[config.mk]
export PLATFORM = asap7
export DESIGN_NAME = if_id_pipe_reg
export DESIGN_NICKNAME = d
export VERILOG_FILES = /design/src/rtl/if_id_pipe_reg_pkg.sv /design/src/rtl/if_id_pipe_reg_en_dff.sv /design/src/rtl/if_id_pipe_reg.sv
export SDC_FILE = /design/constraint.sdc
export NUM_CORES = 1
export LEC_CHECK = 0
export BUFFER_PORTS_ARGS = -buffer_cell BUFx3_ASAP7_75t_R
export CAP_MARGIN = 20
export CORE_MARGIN = 1
export CORE_UTILIZATION = 47
export CORNER = WC
export CTS_BUF_LIST = BUFx16f_ASAP7_75t_R
export CTS_CLUSTER_SIZE = 25
export DETAILED_ROUTE_END_ITERATION = 10
export GPL_TIMING_DRIVEN = 0
export PLACE_DENSITY_LB_ADDON = 0.1
export REMOVE_ABC_BUFFERS = 1
export SETUP_SLACK_MARGIN = 5.0
export SYNTH_ARGS = -nofsm -noshare
export SYNTH_HDL_FRONTEND = slang
export SYNTH_HIERARCHICAL = 1
export SYNTH_MINIMUM_KEEP_SIZE = 0
export SYNTH_SLANG_ARGS = --single-unit
[constraint.sdc]
# times in ps, capacitances in fF
create_clock -name clk -period 540 [get_ports clk]
set_clock_uncertainty 10 [all_clocks]
set_input_delay 54 -clock clk [delete_from_list [all_inputs] [get_ports clk]]
set_output_delay 54 -clock clk [all_outputs]
set_load 2 [all_outputs]
[src/rtl/if_id_pipe_reg_pkg.sv]
// Shared CPU pipeline definitions: default widths, the NOP encoding,
// the pipeline-register control decode and the stall-run counter states.
package if_id_pipe_reg_pkg;

    localparam int unsigned DEF_ADDR_W  = 64;
    localparam int unsigned DEF_INSTR_W = 32;
    localparam logic [31:0] NOP_INSTR   = 32'hD503201F;

    typedef enum logic [1:0] {
        LOAD  = 2'd0,
        HOLD  = 2'd1,
        FLUSH = 2'd2
    } pipe_ctl_t;

    typedef enum logic [1:0] {
        ST_IDLE     = 2'd0,
        ST_COUNTING = 2'd1,
        ST_SAT      = 2'd2
    } cnt_state_t;

    // Flush wins over stall: a taken branch squashes even a stalled slot.
    function automatic pipe_ctl_t decode_ctl(input logic flush, input logic stall);
        pipe_ctl_t ctl;
        if (flush) begin
            ctl = FLUSH;
        end else if (stall) begin
            ctl = HOLD;
        end else begin
            ctl = LOAD;
        end
        return ctl;
    endfunction

endpackage

[src/rtl/if_id_pipe_reg_en_dff.sv]
// Single-bit enable flip-flop: 2:1 hold/load mux feeding a D flop with
// asynchronous active-high reset to a parameterised value.
module en_dff #(
    parameter logic RST_VAL = 1'b0
) (
    input  logic clk,
    input  logic reset,
    input  logic en,
    input  logic d,
    output logic q
);

    logic q_d;
    logic q_q;

    // Select new data when enabled, otherwise recirculate the stored bit.
    always_comb begin
        q_d = q_q;
        if (en) begin
            q_d = d;
        end else begin
            q_d = q_q;
        end
    end

    // Storage flop with asynchronous reset.
    always_ff @(posedge clk or posedge reset) begin
        if (reset) begin
            q_q <= RST_VAL;
        end else begin
            q_q <= q_d;
        end
    end

    assign q = q_q;

endmodule

[src/rtl/if_id_pipe_reg.sv]
// IF/ID pipeline register: captures fetched PC/instruction, holds on stall,
// inserts a NOP bubble on flush, and counts consecutive stall cycles.
module if_id_pipe_reg #(
    parameter int unsigned ADDR_W  = if_id_pipe_reg_pkg::DEF_ADDR_W,
    parameter int unsigned INSTR_W = if_id_pipe_reg_pkg::DEF_INSTR_W,
    parameter int unsigned CNT_W   = 4,
    parameter logic [INSTR_W-1:0] NOP_INSTR = if_id_pipe_reg_pkg::NOP_INSTR
) (
    input  logic               clk,
    input  logic               reset,
    input  logic               stall,
    input  logic               flush,
    input  logic               in_valid,
    input  logic [ADDR_W-1:0]  in_pc,
    input  logic [INSTR_W-1:0] in_instr,
    output logic               out_valid,
    output logic [ADDR_W-1:0]  out_pc,
    output logic [INSTR_W-1:0] out_instr,
    output logic [CNT_W-1:0]   stall_run,
    output logic               stall_sat
);

    import if_id_pipe_reg_pkg::*;

    localparam logic [CNT_W-1:0] CNT_MAX = {CNT_W{1'b1}};

    pipe_ctl_t          ctl_s;
    logic               pc_en_s;
    logic               slot_en_s;
    logic               valid_nxt_s;
    logic [INSTR_W-1:0] instr_nxt_s;

    // Decode control once, then form the flush-forcing mux level ahead of
    // the enable flops. PC only loads on LOAD; instruction/valid also
    // update on FLUSH so the bubble is written in.
    always_comb begin
        ctl_s       = decode_ctl(flush, stall);
        pc_en_s     = 1'b0;
        slot_en_s   = 1'b0;
        valid_nxt_s = 1'b0;
        instr_nxt_s = NOP_INSTR;
        case (ctl_s)
            LOAD: begin
                pc_en_s     = 1'b1;
                slot_en_s   = 1'b1;
                valid_nxt_s = in_valid;
                if (in_valid) begin
                    instr_nxt_s = in_instr;
                end else begin
                    instr_nxt_s = NOP_INSTR;
                end
            end
            HOLD: begin
                pc_en_s   = 1'b0;
                slot_en_s = 1'b0;
            end
            FLUSH: begin
                pc_en_s     = 1'b0;
                slot_en_s   = 1'b1;
                valid_nxt_s = 1'b0;
                instr_nxt_s = NOP_INSTR;
            end
            default: begin
                pc_en_s   = 1'b0;
                slot_en_s = 1'b0;
            end
        endcase
    end

    genvar gi;
    generate
        for (gi = 0; gi < ADDR_W; gi++) begin : g_pc
            en_dff #(.RST_VAL(1'b0)) u_pc_bit (
                .clk   (clk),
                .reset (reset),
                .en    (pc_en_s),
                .d     (in_pc[gi]),
                .q     (out_pc[gi])
            );
        end
        for (gi = 0; gi < INSTR_W; gi++) begin : g_instr
            en_dff #(.RST_VAL(NOP_INSTR[gi])) u_instr_bit (
                .clk   (clk),
                .reset (reset),
                .en    (slot_en_s),
                .d     (instr_nxt_s[gi]),
                .q     (out_instr[gi])
            );
        end
    endgenerate

    en_dff #(.RST_VAL(1'b0)) u_valid_bit (
        .clk   (clk),
        .reset (reset),
        .en    (slot_en_s),
        .d     (valid_nxt_s),
        .q     (out_valid)
    );

    cnt_state_t       state_d;
    cnt_state_t       state_q;
    logic [CNT_W-1:0] stall_run_d;
    logic [CNT_W-1:0] stall_run_q;
    logic             stall_sat_d;
    logic             stall_sat_q;

    // Stall-run next state: count while holding, saturate at max, clear otherwise.
    always_comb begin
        state_d     = ST_IDLE;
        stall_run_d = '0;
        stall_sat_d = 1'b0;
        if (ctl_s == HOLD) begin
            case (state_q)
                ST_SAT: begin
                    state_d     = ST_SAT;
                    stall_run_d = CNT_MAX;
                end
                ST_IDLE, ST_COUNTING: begin
                    stall_run_d = stall_run_q + CNT_W'(1);
                    if (stall_run_d == CNT_MAX) begin
                        state_d = ST_SAT;
                    end else begin
                        state_d = ST_COUNTING;
                    end
                end
                default: begin
                    state_d     = ST_IDLE;
                    stall_run_d = '0;
                end
            endcase
        end else begin
            state_d     = ST_IDLE;
            stall_run_d = '0;
        end
        stall_sat_d = (stall_run_d == CNT_MAX);
    end

    // Stall-run state and its registered outputs.
    always_ff @(posedge clk or posedge reset) begin
        if (reset) begin
            state_q     <= ST_IDLE;
            stall_run_q <= '0;
            stall_sat_q <= 1'b0;
        end else begin
            state_q     <= state_d;
            stall_run_q <= stall_run_d;
            stall_sat_q <= stall_sat_d;
        end
    end

    assign stall_run = stall_run_q;
    assign stall_sat = stall_sat_q;

endmodule

==> flow_results.xml, run 1 <==
<?xml version="1.0" encoding="UTF-8"?>
<metrics>
  <group name="layout">
    <metric name="finish.net_count" unit="">982</metric>
    <metric name="post_route_cells_drive_above_1_share" unit="">0.4052</metric>
    <metric name="layout.filler_cells" unit="">857</metric>
    <metric name="antenna-diode-count" unit="">0</metric>
    <metric name="cell_count_final_fillers_out" unit="">978</metric>
    <metric name="area_added_between_synthesis_and_finish" unit="%">35.70</metric>
  </group>
  <group name="die">
    <metric name="ioPinCount" unit="">203</metric>
    <metric name="design.die.area" unit="sq um">216.1</metric>
    <metric name="width_of_the_die" unit="um">14.70</metric>
    <metric name="die_height" unit="um">14.70</metric>
    <metric name="coreArea" unit="sq um">156.9</metric>
    <metric name="fp-row-count" unit="">46</metric>
    <metric name="starting_utilization_of_the_core_area" unit="">0.4832</metric>
  </group>
  <group name="sta">
    <metric name="drv_slew" unit="">0</metric>
    <metric name="finalWorstSetupSlack" unit="ps">188.2</metric>
    <metric name="max-slew-margin-rel" unit="">0.6606</metric>
    <metric name="period_minus_slack" unit="ps">351.8</metric>
    <metric name="timing.final.crit_share" unit="">0.6515</metric>
    <metric name="rsz0062_at_grt" unit="">false</metric>
    <metric name="tightest_slew" unit="ps">108.6</metric>
    <metric name="timing.fmax" unit="GHz">2.842</metric>
    <metric name="setup_violations" unit="">0</metric>
    <metric name="timing.final.hold_violations" unit="">0</metric>
  </group>
  <group name="routing">
    <metric name="vias" unit="">5435</metric>
    <metric name="detail_route.iter0.violations" unit="">81</metric>
    <metric name="wire_per_inst" unit="um">1.588</metric>
    <metric name="ant_nets" unit="">0</metric>
    <metric name="routed_via_count_divided_by_cell_count" unit="">5.557</metric>
    <metric name="firstDrtPassIters" unit="">3</metric>
    <metric name="detail_route.wirelength" unit="mm">1.553</metric>
    <metric name="drc" unit="">0</metric>
  </group>
  <group name="clock_tree">
    <metric name="clk_latency" unit="ps">67</metric>
    <metric name="cts.hold.buffers_added" unit="">0</metric>
    <metric name="cts_repair_resize_count" unit="">0</metric>
    <metric name="htree_num_levels" unit="">3</metric>
    <metric name="clock_sinks" unit="">103</metric>
    <metric name="clock_tree.root_cell" unit="">BUFx16f_ASAP7_75t_R</metric>
    <metric name="cts.path.max_buffers" unit="">2</metric>
    <metric name="cts_setup_buffers" unit="">0</metric>
    <metric name="worst_setup_hold_path_clk_slew" unit="ps">18</metric>
    <metric name="cts-buffers-inserted" unit="">9</metric>
    <metric name="cts_tree" unit="">done</metric>
  </group>
  <group name="synthesis">
    <metric name="synth.most_common_cell" unit="">INVx1_ASAP7_75t_R</metric>
    <metric name="synth_async_sr_flop_share" unit="">1.000</metric>
    <metric name="synthTopCellsByArea" unit="">DFFASRHQNx1_ASAP7_75t_R, AO21x2_ASAP7_75t_R, INVx1_ASAP7_75t_R, NOR2x1_ASAP7_75t_R, TIEHIx1_ASAP7_75t_R</metric>
    <metric name="sequential_share_of_the_synthesized_area" unit="">0.5149</metric>
    <metric name="ys_dominant_reg_cell" unit="">DFFASRHQNx1_ASAP7_75t_R</metric>
    <metric name="syn-cell-area" unit="sq um">75.83</metric>
    <metric name="post_synth_inst_count" unit="">650</metric>
    <metric name="yosys.cell_types.count" unit="">23</metric>
    <metric name="synth-seq-cells" unit="">103</metric>
    <metric name="synth_area_per_cell" unit="sq um">0.1167</metric>
    <metric name="yosys.area.top_type" unit="">DFFASRHQNx1_ASAP7_75t_R</metric>
    <metric name="synth.cells.most_frequent" unit="">INVx1_ASAP7_75t_R, DFFASRHQNx1_ASAP7_75t_R, TIEHIx1_ASAP7_75t_R</metric>
    <metric name="ys.warnings.count" unit="">129</metric>
    <metric name="synth.top_cell.area_share" unit="">0.5149</metric>
  </group>
  <group name="critical_path">
    <metric name="crit_path_start_kind" unit="">input pin</metric>
    <metric name="critical_path.endpoint_type" unit="">flop</metric>
    <metric name="cp_data_required_time" unit="ps">585</metric>
    <metric name="kind_of_critical_path" unit="">in -&gt; reg</metric>
    <metric name="worst_ep_arrival_time" unit="ps">396</metric>
    <metric name="critical_path_cell_list" unit="">BUFx3 &gt; INVx1 &gt; NAND2x1 &gt; BUFx6f &gt; BUFx6f &gt; BUFx6f &gt; BUFx6f &gt; BUFx6f &gt; NOR2x1 &gt; AO21x2</metric>
    <metric name="critPathSlowestCell" unit="">NAND2x1_ASAP7_75t_R</metric>
    <metric name="crit_path_frequent_cell" unit="">BUFx6f_ASAP7_75t_R</metric>
    <metric name="worst-path-max-fanout" unit="">10</metric>
    <metric name="timing.critical_path.slowest_cell_delay" unit="ps">55</metric>
  </group>
  <group name="power_and_ir_drop">
    <metric name="power.total" unit="uW">448.0</metric>
    <metric name="powerDensity" unit="nW/um^2">4354</metric>
    <metric name="static-leakage-power" unit="nW">1151</metric>
    <metric name="worst_ir_drop_vdd" unit="mV">1.842</metric>
  </group>
  <group name="global_route">
    <metric name="first_global_vias" unit="">5418</metric>
    <metric name="first_pass_grt_wire_length" unit="mm">2.470</metric>
    <metric name="gr_util_all_layers" unit="">0.08943</metric>
    <metric name="global_route.overflow_total" unit="">0</metric>
    <metric name="grt_start_max_net_pins" unit="">46</metric>
  </group>
  <group name="placement">
    <metric name="port_buffers" unit="">202</metric>
    <metric name="post-place-ws" unit="ps">122.1</metric>
    <metric name="final_weighted_congestion_of_routability_driven_global_placement" unit="">0.5410</metric>
    <metric name="placed_cells" unit="">962</metric>
    <metric name="dp.final_hpwl" unit="mm">1.237</metric>
  </group>
  <group name="min_path">
    <metric name="timing.hold.worst.class" unit="">in -&gt; async</metric>
  </group>
  <group name="status">
    <metric name="outcome" unit="">completed</metric>
  </group>
  <group name="run">
    <metric name="drv.max_cap_violation_count" unit="">0</metric>
  </group>
</metrics>
## per-layer routing
metal,GRT usage,vias up,share of wire,routed length [um]
M5,0.04655,0,0.081,126
M4,0.03704,116,0.13,195
M6,0,0,0,0
M7,0,-,0,0
M2,0.1932,2860,0.35,544
M3,0.1671,325,0.44,686
M1,-,2134,-,-
## critical path, delay by kind of cell
family                 cells  cell delay [ps]
AOI/OAI and AO/OA          1               40
and+or+nand+nor            2               73
buffers and inverters      7              225
## state kept, by name (all words and copies together) (netlist names)
name and flops:
stall_sat 1, g_pc.u_pc_bit/q 64, u_valid_bit/q 1, stall_run 4, g_instr.u_instr_bit/q 32, state_q 1
## final cells by class
class / count / area (sq um) / share of cell area
Tie cell: 103 / 4.505 / 0.04378
Clock buffer: 9 / 2.887 / 0.02805
Inverter: 202 / 8.894 / 0.08643
Sequential cell: 103 / 39.05 / 0.3794
Timing Repair Buffer: 220 / 21.30 / 0.2070
Clock inverter: 7 / 0.5103 / 0.004959
Multi-Input combinational cell: 242 / 23.08 / 0.2243
Tap cell: 92 / 2.683 / 0.02607
## cells by family after synthesis
kind of cell | Yosys count | synth area share
buffers and inverters | 207 | 0.1242
AND/OR/NAND/NOR | 136 | 0.1598
AO/OA/AOI/OAI | 104 | 0.1402
flip-flops | 103 | 0.5149
other | 98 | 0.05653
XOR/XNOR | 2 | 0.004422
## stage by stage
| step | hold WS, ps | cell area [sq um] | setup TNS (ps) | util |
|---|---|---|---|---|
| floorplan | 13.95 | 75.52 | -4837 | - |
| global placement | 83.51 | 95.88 | -16527 | 0.6109 |
| detailed placement | 78.64 | 99.51 | 0 | 0.6341 |
| CTS | 4.303 | 102.9 | 0 | 0.6557 |
| global route | 6.695 | 102.9 | 0 | 0.6557 |
| finish | 8.344 | 102.9 | 0 | 0.6557 |
## path summary, 6_finish.rpt
path | start | endpoint | cells after the start | slack (ps)
max reg2reg | stall_run[0] | stall_run[3] | 3 | 258
min in group clk | in_pc[23] | g_pc[23].u_pc_bit/q | 2 | 11
min | reset | g_instr[26].u_instr_bit/q | 2 | 8
max in group asynchronous | reset | g_pc[23].u_pc_bit/q | 4 | 368
max | flush | g_instr[10].u_instr_bit/q | 10 | 188
min reg2reg | g_pc[29].u_pc_bit/q | g_pc[29].u_pc_bit/q | 2 | 104
## where the power goes
group | switching, mW | internal, mW
Sequential | 0.0126 | 0.156
Clock | 0.0691 | 0.0935
Combinational | 0.0517 | 0.0639
Total | 0.133 | 0.313
## placed cells by master (no fill, tap or decap), types with 9 or more instances in the layout
master                     n
AO21x2_ASAP7_75t_R        97
INVx1_ASAP7_75t_R        199
AND3x1_ASAP7_75t_R        19
OR2x2_ASAP7_75t_R         13
BUFx6f_ASAP7_75t_R         9
NOR2x1_ASAP7_75t_R        97
BUFx16f_ASAP7_75t_R       11
TIEHIx1_ASAP7_75t_R      103
BUFx3_ASAP7_75t_R        201
DFFASRHQNx1_ASAP7_75t_R  103
No activity file was read; power rests on OpenSTA's default activity.
==> inputs of run 2 (changes only) <==
Settings changed: CORE_UTILIZATION 47 to 52.
Clock period 540 ps to 354 ps, I/O delays scaled along.
==> run 2 against run 1 <==
Combinational power increased by 60%. First-iteration DRC count grew 48%. Cell count up 6.1%. Power rose by 53%. Clock power grew 48%. Worst hold slack better by 5.9 ps. Setup slack worse by 160 ps. Sequential cell count unchanged. Die area shrank 8.3%. Wire length increased by 1.8%. Sequential share of layout area shrank 1.5 points. Largest cell class unchanged. Highest routed layer unchanged.
==> flow_results.xml, run 2 (synthesis gave the netlist of run 1 again) <==
<?xml version="1.0" encoding="UTF-8"?>
<metrics>
  <group name="critical_path">
    <metric name="kind_of_critical_path" unit="">in -&gt; reg</metric>
    <metric name="critical_path.endpoint_type" unit="">flop</metric>
    <metric name="cp_data_required_time" unit="ps">399</metric>
    <metric name="worst_ep_arrival_time" unit="ps">372</metric>
    <metric name="worst-path-max-fanout" unit="">21</metric>
    <metric name="crit_path_start_kind" unit="">input pin</metric>
  </group>
  <group name="min_path">
    <metric name="timing.hold.worst.class" unit="">in -&gt; reg</metric>
  </group>
  <group name="power_and_ir_drop">
    <metric name="static-leakage-power" unit="nW">1205</metric>
    <metric name="powerDensity" unit="nW/um^2">6391</metric>
    <metric name="power.total" unit="uW">685.4</metric>
    <metric name="worst_ir_drop_vdd" unit="mV">2.719</metric>
  </group>
  <group name="layout">
    <metric name="layout.cell_area.non_filler" unit="sq um">107.2</metric>
    <metric name="antenna-diode-count" unit="">0</metric>
    <metric name="largest_register_ff_count" unit="">64</metric>
    <metric name="layout.filler_cells" unit="">760</metric>
    <metric name="post_route_cells_drive_above_1_share" unit="">0.4442</metric>
    <metric name="finish.net_count" unit="">1046</metric>
    <metric name="layout_common_cells" unit="">BUFx3_ASAP7_75t_R, INVx1_ASAP7_75t_R, DFFASRHQNx1_ASAP7_75t_R, TIEHIx1_ASAP7_75t_R</metric>
    <metric name="cell_count_final_fillers_out" unit="">1038</metric>
    <metric name="fin_util" unit="">0.7496</metric>
    <metric name="area_added_between_synthesis_and_finish" unit="%">41.41</metric>
    <metric name="register_area" unit="sq um">39.05</metric>
    <metric name="final_common_cell" unit="">BUFx3_ASAP7_75t_R</metric>
    <metric name="area_used_by_multi_input_combinational_logic" unit="sq um">23.08</metric>
  </group>
  <group name="routing">
    <metric name="routed_via_count_divided_by_cell_count" unit="">5.519</metric>
    <metric name="firstDrtPassIters" unit="">5</metric>
    <metric name="drc" unit="">0</metric>
    <metric name="ant_nets" unit="">0</metric>
    <metric name="wire_per_inst" unit="um">1.523</metric>
    <metric name="detail_route.iter0.violations" unit="">120</metric>
    <metric name="detail_route.wirelength" unit="mm">1.581</metric>
    <metric name="vias" unit="">5729</metric>
  </group>
  <group name="die">
    <metric name="starting_utilization_of_the_core_area" unit="">0.5301</metric>
    <metric name="die_height" unit="um">14.08</metric>
    <metric name="width_of_the_die" unit="um">14.08</metric>
    <metric name="ioPinCount" unit="">203</metric>
    <metric name="design.die.area" unit="sq um">198.1</metric>
    <metric name="coreArea" unit="sq um">143.1</metric>
    <metric name="fp-row-count" unit="">44</metric>
  </group>
  <group name="clock_tree">
    <metric name="cts.path.max_buffers" unit="">2</metric>
    <metric name="clk_latency" unit="ps">67</metric>
    <metric name="clock_tree.root_cell" unit="">BUFx16f_ASAP7_75t_R</metric>
    <metric name="clock_sinks" unit="">103</metric>
    <metric name="htree_num_levels" unit="">3</metric>
    <metric name="cts-buffers-inserted" unit="">9</metric>
    <metric name="cts_repair_resize_count" unit="">0</metric>
    <metric name="cts_tree" unit="">done</metric>
    <metric name="worst_setup_hold_path_clk_slew" unit="ps">17</metric>
    <metric name="cts_setup_buffers" unit="">0</metric>
  </group>
  <group name="global_route">
    <metric name="first_pass_grt_wire_length" unit="mm">2.572</metric>
    <metric name="first_global_vias" unit="">5582</metric>
    <metric name="grt_start_max_net_pins" unit="">45</metric>
    <metric name="gr_util_all_layers" unit="">0.1011</metric>
    <metric name="global_route.overflow_total" unit="">0</metric>
  </group>
  <group name="sta">
    <metric name="period_minus_slack" unit="ps">327.3</metric>
    <metric name="setup_violations" unit="">0</metric>
    <metric name="drv_slew" unit="">0</metric>
    <metric name="fin_hold_ws" unit="ps">14.27</metric>
    <metric name="totalNegativeSetupSlack" unit="ps">0</metric>
    <metric name="timing.final.hold_violations" unit="">0</metric>
    <metric name="finalWorstSetupSlack" unit="ps">26.70</metric>
    <metric name="tightest_slew" unit="ps">140.4</metric>
    <metric name="rsz0062_at_grt" unit="">false</metric>
    <metric name="timing.fmax" unit="GHz">3.055</metric>
    <metric name="max-slew-margin-rel" unit="">0.5611</metric>
    <metric name="timing.final.crit_share" unit="">0.9246</metric>
  </group>
  <group name="placement">
    <metric name="post-place-ws" unit="ps">-39.85</metric>
    <metric name="final_weighted_congestion_of_routability_driven_global_placement" unit="">0.5576</metric>
    <metric name="dpl_cell_area" unit="sq um">99.19</metric>
    <metric name="dp.final_hpwl" unit="mm">1.229</metric>
    <metric name="placed_cells" unit="">957</metric>
    <metric name="port_buffers" unit="">202</metric>
  </group>
  <group name="status">
    <metric name="outcome" unit="">completed</metric>
  </group>
  <group name="run">
    <metric name="drv.max_cap_violation_count" unit="">0</metric>
  </group>
</metrics>
[run 2: cell count changes in the layout (fill, tap and decap cells not counted), sizes merged]
cell | before | now
BUF | 229 | 293
[run 2: area by class of cell]
class / count / area share
Clock buffer: 9 / 0.02692
Multi-Input combinational cell: 242 / 0.2152
Tap cell: 88 / 0.02393
Timing Repair Buffer: 284 / 0.2409
Clock inverter: 7 / 0.003943
Sequential cell: 103 / 0.3641
Inverter: 202 / 0.08294
Tie cell: 103 / 0.04201
[run 2: path summary, 6_finish.rpt]
kind,slack [ps],to,cells past startpoint,start
setup / recovery,27,g_pc[31].u_pc_bit/q,8,stall
hold / removal,14,g_instr[8].u_instr_bit/q,3,in_instr[8]
setup reg to reg,71,stall_run[3],3,stall_run[0]
hold reg to reg,104,g_pc[8].u_pc_bit/q,2,g_pc[8].u_pc_bit/q
max in group asynchronous,150,g_instr[1].u_instr_bit/q,5,reset
min in group asynchronous,24,g_pc[1].u_pc_bit/q,3,reset
[run 2: power breakdown]
part	switching (mW)	internal, mW
combinational	0.0820	0.104
sequential	0.0194	0.238
clock	0.0998	0.141
total	0.201	0.483
[run 2: critical path: stages]
cell,delay [ps]
BUFx3_ASAP7_75t_R,27
NOR2x2_ASAP7_75t_R,52
BUFx10_ASAP7_75t_R,61
BUFx6f_ASAP7_75t_R,41
BUFx12f_ASAP7_75t_R,38
BUFx12_ASAP7_75t_R,46
NOR2x1_ASAP7_75t_R,19
AO21x2_ASAP7_75t_R,40
[run 2: timing repair]
item	in CTS	in global routing
setup endpoints to repair	0	0
hold buffers	65	0
hold endpoints to repair	81	0
[run 2: metal layers]
layer,routed length [um],part of all wire,vias to the layer above,track usage
M6,0,0,0,0
M5,107,0.068,0,0.04688
M1,-,-,2262,-
M3,747,0.47,388,0.1985
M7,0,0,-,0
M4,180,0.11,122,0.03460
M2,545,0.34,2957,0.2195
==> inputs of run 3 (changes only) <==
Settings changed: ABC_AREA set to 1.
==> run 3 against run 2 <==
Wire length increased by 1.3%. Clock power is 2% higher. Cell count is 2.6% higher. Combinational power fell by 7%. Final area is 3.2% higher. Die area up 3.1%. Global-route usage is essentially flat. Critical path depth rose by 2. Register-to-register slack worse by 15 ps. Core utilization decreased by 0.65 points. Largest cell class unchanged. Largest power group unchanged.
==> flow_results.xml, run 3 <==
<?xml version="1.0" encoding="UTF-8"?>
<metrics>
  <group name="synthesis">
    <metric name="synth-seq-cells" unit="">103</metric>
    <metric name="synthAdderAreaFrac" unit="">0</metric>
    <metric name="synthTopCellsByArea" unit="">DFFASRHQNx1_ASAP7_75t_R, OAI21x1_ASAP7_75t_R, NAND2x1_ASAP7_75t_R, INVx1_ASAP7_75t_R, TIEHIx1_ASAP7_75t_R</metric>
    <metric name="syn-cell-area" unit="sq um">78.54</metric>
    <metric name="sequential_share_of_the_synthesized_area" unit="">0.4971</metric>
    <metric name="yosys.area_share.simple" unit="">0.1611</metric>
    <metric name="synth_async_sr_flop_share" unit="">1.000</metric>
    <metric name="ys_dominant_reg_cell" unit="">DFFASRHQNx1_ASAP7_75t_R</metric>
    <metric name="synth.most_common_cell" unit="">INVx1_ASAP7_75t_R</metric>
    <metric name="synth-compound-area-share" unit="">0.1526</metric>
    <metric name="yosys.area_share.xor_xnor" unit="">0.004084</metric>
    <metric name="ys.warnings.count" unit="">129</metric>
    <metric name="post_synth_inst_count" unit="">668</metric>
    <metric name="synth.cells.most_frequent" unit="">INVx1_ASAP7_75t_R, NAND2x1_ASAP7_75t_R, DFFASRHQNx1_ASAP7_75t_R</metric>
    <metric name="synth.top_cell.area_share" unit="">0.4971</metric>
    <metric name="yosys.cell_types.count" unit="">21</metric>
    <metric name="synth_area_per_cell" unit="sq um">0.1176</metric>
    <metric name="yosys.area.top_type" unit="">DFFASRHQNx1_ASAP7_75t_R</metric>
    <metric name="synth_comb_area_leader" unit="">simple AND/OR/NAND/NOR gates</metric>
  </group>
  <group name="placement">
    <metric name="final_weighted_congestion_of_routability_driven_global_placement" unit="">0.5504</metric>
    <metric name="port_buffers" unit="">202</metric>
    <metric name="post-place-ws" unit="ps">-118.0</metric>
    <metric name="dp.final_hpwl" unit="mm">1.263</metric>
  </group>
  <group name="sta">
    <metric name="max-slew-margin-rel" unit="">0.6360</metric>
    <metric name="period_minus_slack" unit="ps">329.3</metric>
    <metric name="timing.fmax" unit="GHz">3.037</metric>
    <metric name="finalWorstSetupSlack" unit="ps">24.70</metric>
    <metric name="timing.final.hold_violations" unit="">0</metric>
    <metric name="rsz0062_at_grt" unit="">false</metric>
    <metric name="setup_violations" unit="">0</metric>
    <metric name="drv_slew" unit="">0</metric>
    <metric name="timing.final.crit_share" unit="">0.9302</metric>
    <metric name="tightest_slew" unit="ps">116.5</metric>
    <metric name="totalNegativeSetupSlack" unit="ps">0</metric>
  </group>
  <group name="critical_path">
    <metric name="critical_path_cell_list" unit="">BUFx3 &gt; NOR2x2 &gt; BUFx6f &gt; BUFx2 &gt; BUFx6f &gt; BUFx6f &gt; BUFx6f &gt; AND3x1 &gt; NAND2x1 &gt; OAI21x1</metric>
    <metric name="worst-path-max-fanout" unit="">10</metric>
    <metric name="cp_data_required_time" unit="ps">372</metric>
    <metric name="worst_ep_arrival_time" unit="ps">348</metric>
    <metric name="worst-r2r-cell-count" unit="">3</metric>
    <metric name="cp.depth" unit="">10</metric>
    <metric name="critPathTopFamily" unit="">buffers and inverters</metric>
    <metric name="cp.buffers_inverters" unit="">6</metric>
    <metric name="crit_path_frequent_cell" unit="">BUFx6f_ASAP7_75t_R</metric>
    <metric name="crit_path_start_kind" unit="">input pin</metric>
    <metric name="critical_path.endpoint_type" unit="">flop</metric>
    <metric name="reg2reg_setup_slack" unit="ps">56</metric>
    <metric name="kind_of_critical_path" unit="">in -&gt; reg</metric>
    <metric name="timing.critical_path.slowest_cell_delay" unit="ps">47</metric>
    <metric name="regToRegEndpoint" unit="">stall_run[3]</metric>
    <metric name="critPathSlowestCell" unit="">BUFx2_ASAP7_75t_R</metric>
    <metric name="worst_r2r_startpoint" unit="">stall_sat</metric>
  </group>
  <group name="clock_tree">
    <metric name="clock_tree.root_cell" unit="">BUFx16f_ASAP7_75t_R</metric>
    <metric name="cts_tree" unit="">done</metric>
    <metric name="worst_setup_hold_path_clk_slew" unit="ps">18</metric>
    <metric name="cts.path.max_buffers" unit="">2</metric>
    <metric name="clock_sinks" unit="">103</metric>
    <metric name="cts-buffers-inserted" unit="">9</metric>
    <metric name="htree_num_levels" unit="">3</metric>
    <metric name="clk_latency" unit="ps">66</metric>
  </group>
  <group name="routing">
    <metric name="wire_per_inst" unit="um">1.503</metric>
    <metric name="routedLengthm2" unit="um">516</metric>
    <metric name="detail_route.iter0.violations" unit="">117</metric>
    <metric name="detail_route.wirelength" unit="mm">1.601</metric>
    <metric name="ant_nets" unit="">0</metric>
    <metric name="drc" unit="">0</metric>
    <metric name="vias" unit="">5820</metric>
    <metric name="routed_via_count_divided_by_cell_count" unit="">5.465</metric>
    <metric name="routed-wl-m3" unit="um">785</metric>
    <metric name="firstDrtPassIters" unit="">4</metric>
    <metric name="m4RoutedLength" unit="um">163</metric>
  </group>
  <group name="layout">
    <metric name="area_added_between_synthesis_and_finish" unit="%">40.91</metric>
    <metric name="fin_util" unit="">0.7431</metric>
    <metric name="finish.net_count" unit="">1071</metric>
    <metric name="final_common_cell" unit="">INVx1_ASAP7_75t_R</metric>
    <metric name="post_route_cells_drive_above_1_share" unit="">0.3262</metric>
    <metric name="antenna-diode-count" unit="">0</metric>
    <metric name="largest_register_ff_count" unit="">64</metric>
    <metric name="layout_common_cells" unit="">INVx1_ASAP7_75t_R, BUFx3_ASAP7_75t_R, NAND2x1_ASAP7_75t_R</metric>
    <metric name="layout.filler_cells" unit="">736</metric>
  </group>
  <group name="global_route">
    <metric name="global_route.overflow_total" unit="">0</metric>
    <metric name="gr_util_all_layers" unit="">0.1008</metric>
    <metric name="first_global_vias" unit="">5974</metric>
    <metric name="grt_start_max_net_pins" unit="">43</metric>
    <metric name="first_pass_grt_wire_length" unit="mm">2.709</metric>
  </group>
  <group name="die">
    <metric name="starting_utilization_of_the_core_area" unit="">0.5274</metric>
    <metric name="die_height" unit="um">14.29</metric>
    <metric name="ioPinCount" unit="">203</metric>
    <metric name="design.die.area" unit="sq um">204.2</metric>
    <metric name="fp-row-count" unit="">45</metric>
    <metric name="width_of_the_die" unit="um">14.29</metric>
    <metric name="coreArea" unit="sq um">148.9</metric>
  </group>
  <group name="power_and_ir_drop">
    <metric name="powerDensity" unit="nW/um^2">6142</metric>
    <metric name="worst_ir_drop_vdd" unit="mV">3.051</metric>
    <metric name="power.total" unit="uW">679.8</metric>
    <metric name="static-leakage-power" unit="nW">1195</metric>
  </group>
  <group name="min_path">
    <metric name="timing.hold.worst.class" unit="">in -&gt; async</metric>
  </group>
  <group name="run">
    <metric name="drv.max_cap_violation_count" unit="">0</metric>
  </group>
  <group name="status">
    <metric name="outcome" unit="">completed</metric>
  </group>
</metrics>
==> run 3: cell type report <==
class,instances,area (sq um),share of cell area
Clock buffer,9,2.887,0.02608
Clock inverter,7,0.4957,0.004479
Tap cell,90,2.624,0.02371
Multi-Input combinational cell,246,25.02,0.2261
Inverter,215,9.492,0.08576
Tie cell,103,4.505,0.04071
Timing Repair Buffer,292,26.61,0.2404
Sequential cell,103,39.05,0.3528
==> run 3: kinds of logic (layout without fill, tap and decap cells) <==
family | Yosys count | in the layout
AOI/OAI and AO/OA | 103 | 103
xor gates and xnor gates | 2 | 2
buffers and inverters | 221 | 523
DFF | 103 | 103
other | 98 | 103
and+or+nand+nor | 141 | 141
==> run 3: power by group <==
group          internal, mW  leakage [nW]  switching, mW
combinational        0.0867           889         0.0863
sequential            0.238           235         0.0213
clock                 0.142          70.7          0.104
total                 0.467          1200          0.212
==> run 3: layer usage <==
metal,up-vias,global-route usage
M4,135,0.04608
M5,2,0.05600
M6,0,0
M7,-,0
M1,2313,-
M3,347,0.2023
M2,3023,0.1925
==> run 3: what timing repair did <==
item,CTS,global route
gates cloned,0,0
pin swaps,1,0
setup buffers,2,0
gates resized for setup,1,0
endpoints found under the setup margin,12,3
hold endpoints to repair,64,0
hold buffers,64,0
==> run 3: how the worst max path moves through the flow <==
stage	start	to	slack (ps)
4_1_cts	stall	g_instr[10].u_instr_bit/q	11
5_1_grt	stall	g_instr[22].u_instr_bit/q	20
6_report	stall	g_instr[7].u_instr_bit/q	25
2_1_floorplan	stall	g_instr[10].u_instr_bit/q	-848
3_5_place_dp	stall	g_instr[22].u_instr_bit/q	-118
3_3_place_gp	stall	g_instr[10].u_instr_bit/q	-1047
==> run 3: metrics by stage <==
step / cell area (sq um) / hold WS (ps) / std cells
final: 110.7 / 8.454 / 1065
after global routing: 110.7 / 8.207 / 1065
after CTS: 110.8 / 7.911 / 1066
after detailed placement: 102.6 / 60.04 / 984
after global placement: 98.30 / 59.85 / 959
after floorplan: 78.00 / -4.653 / 667
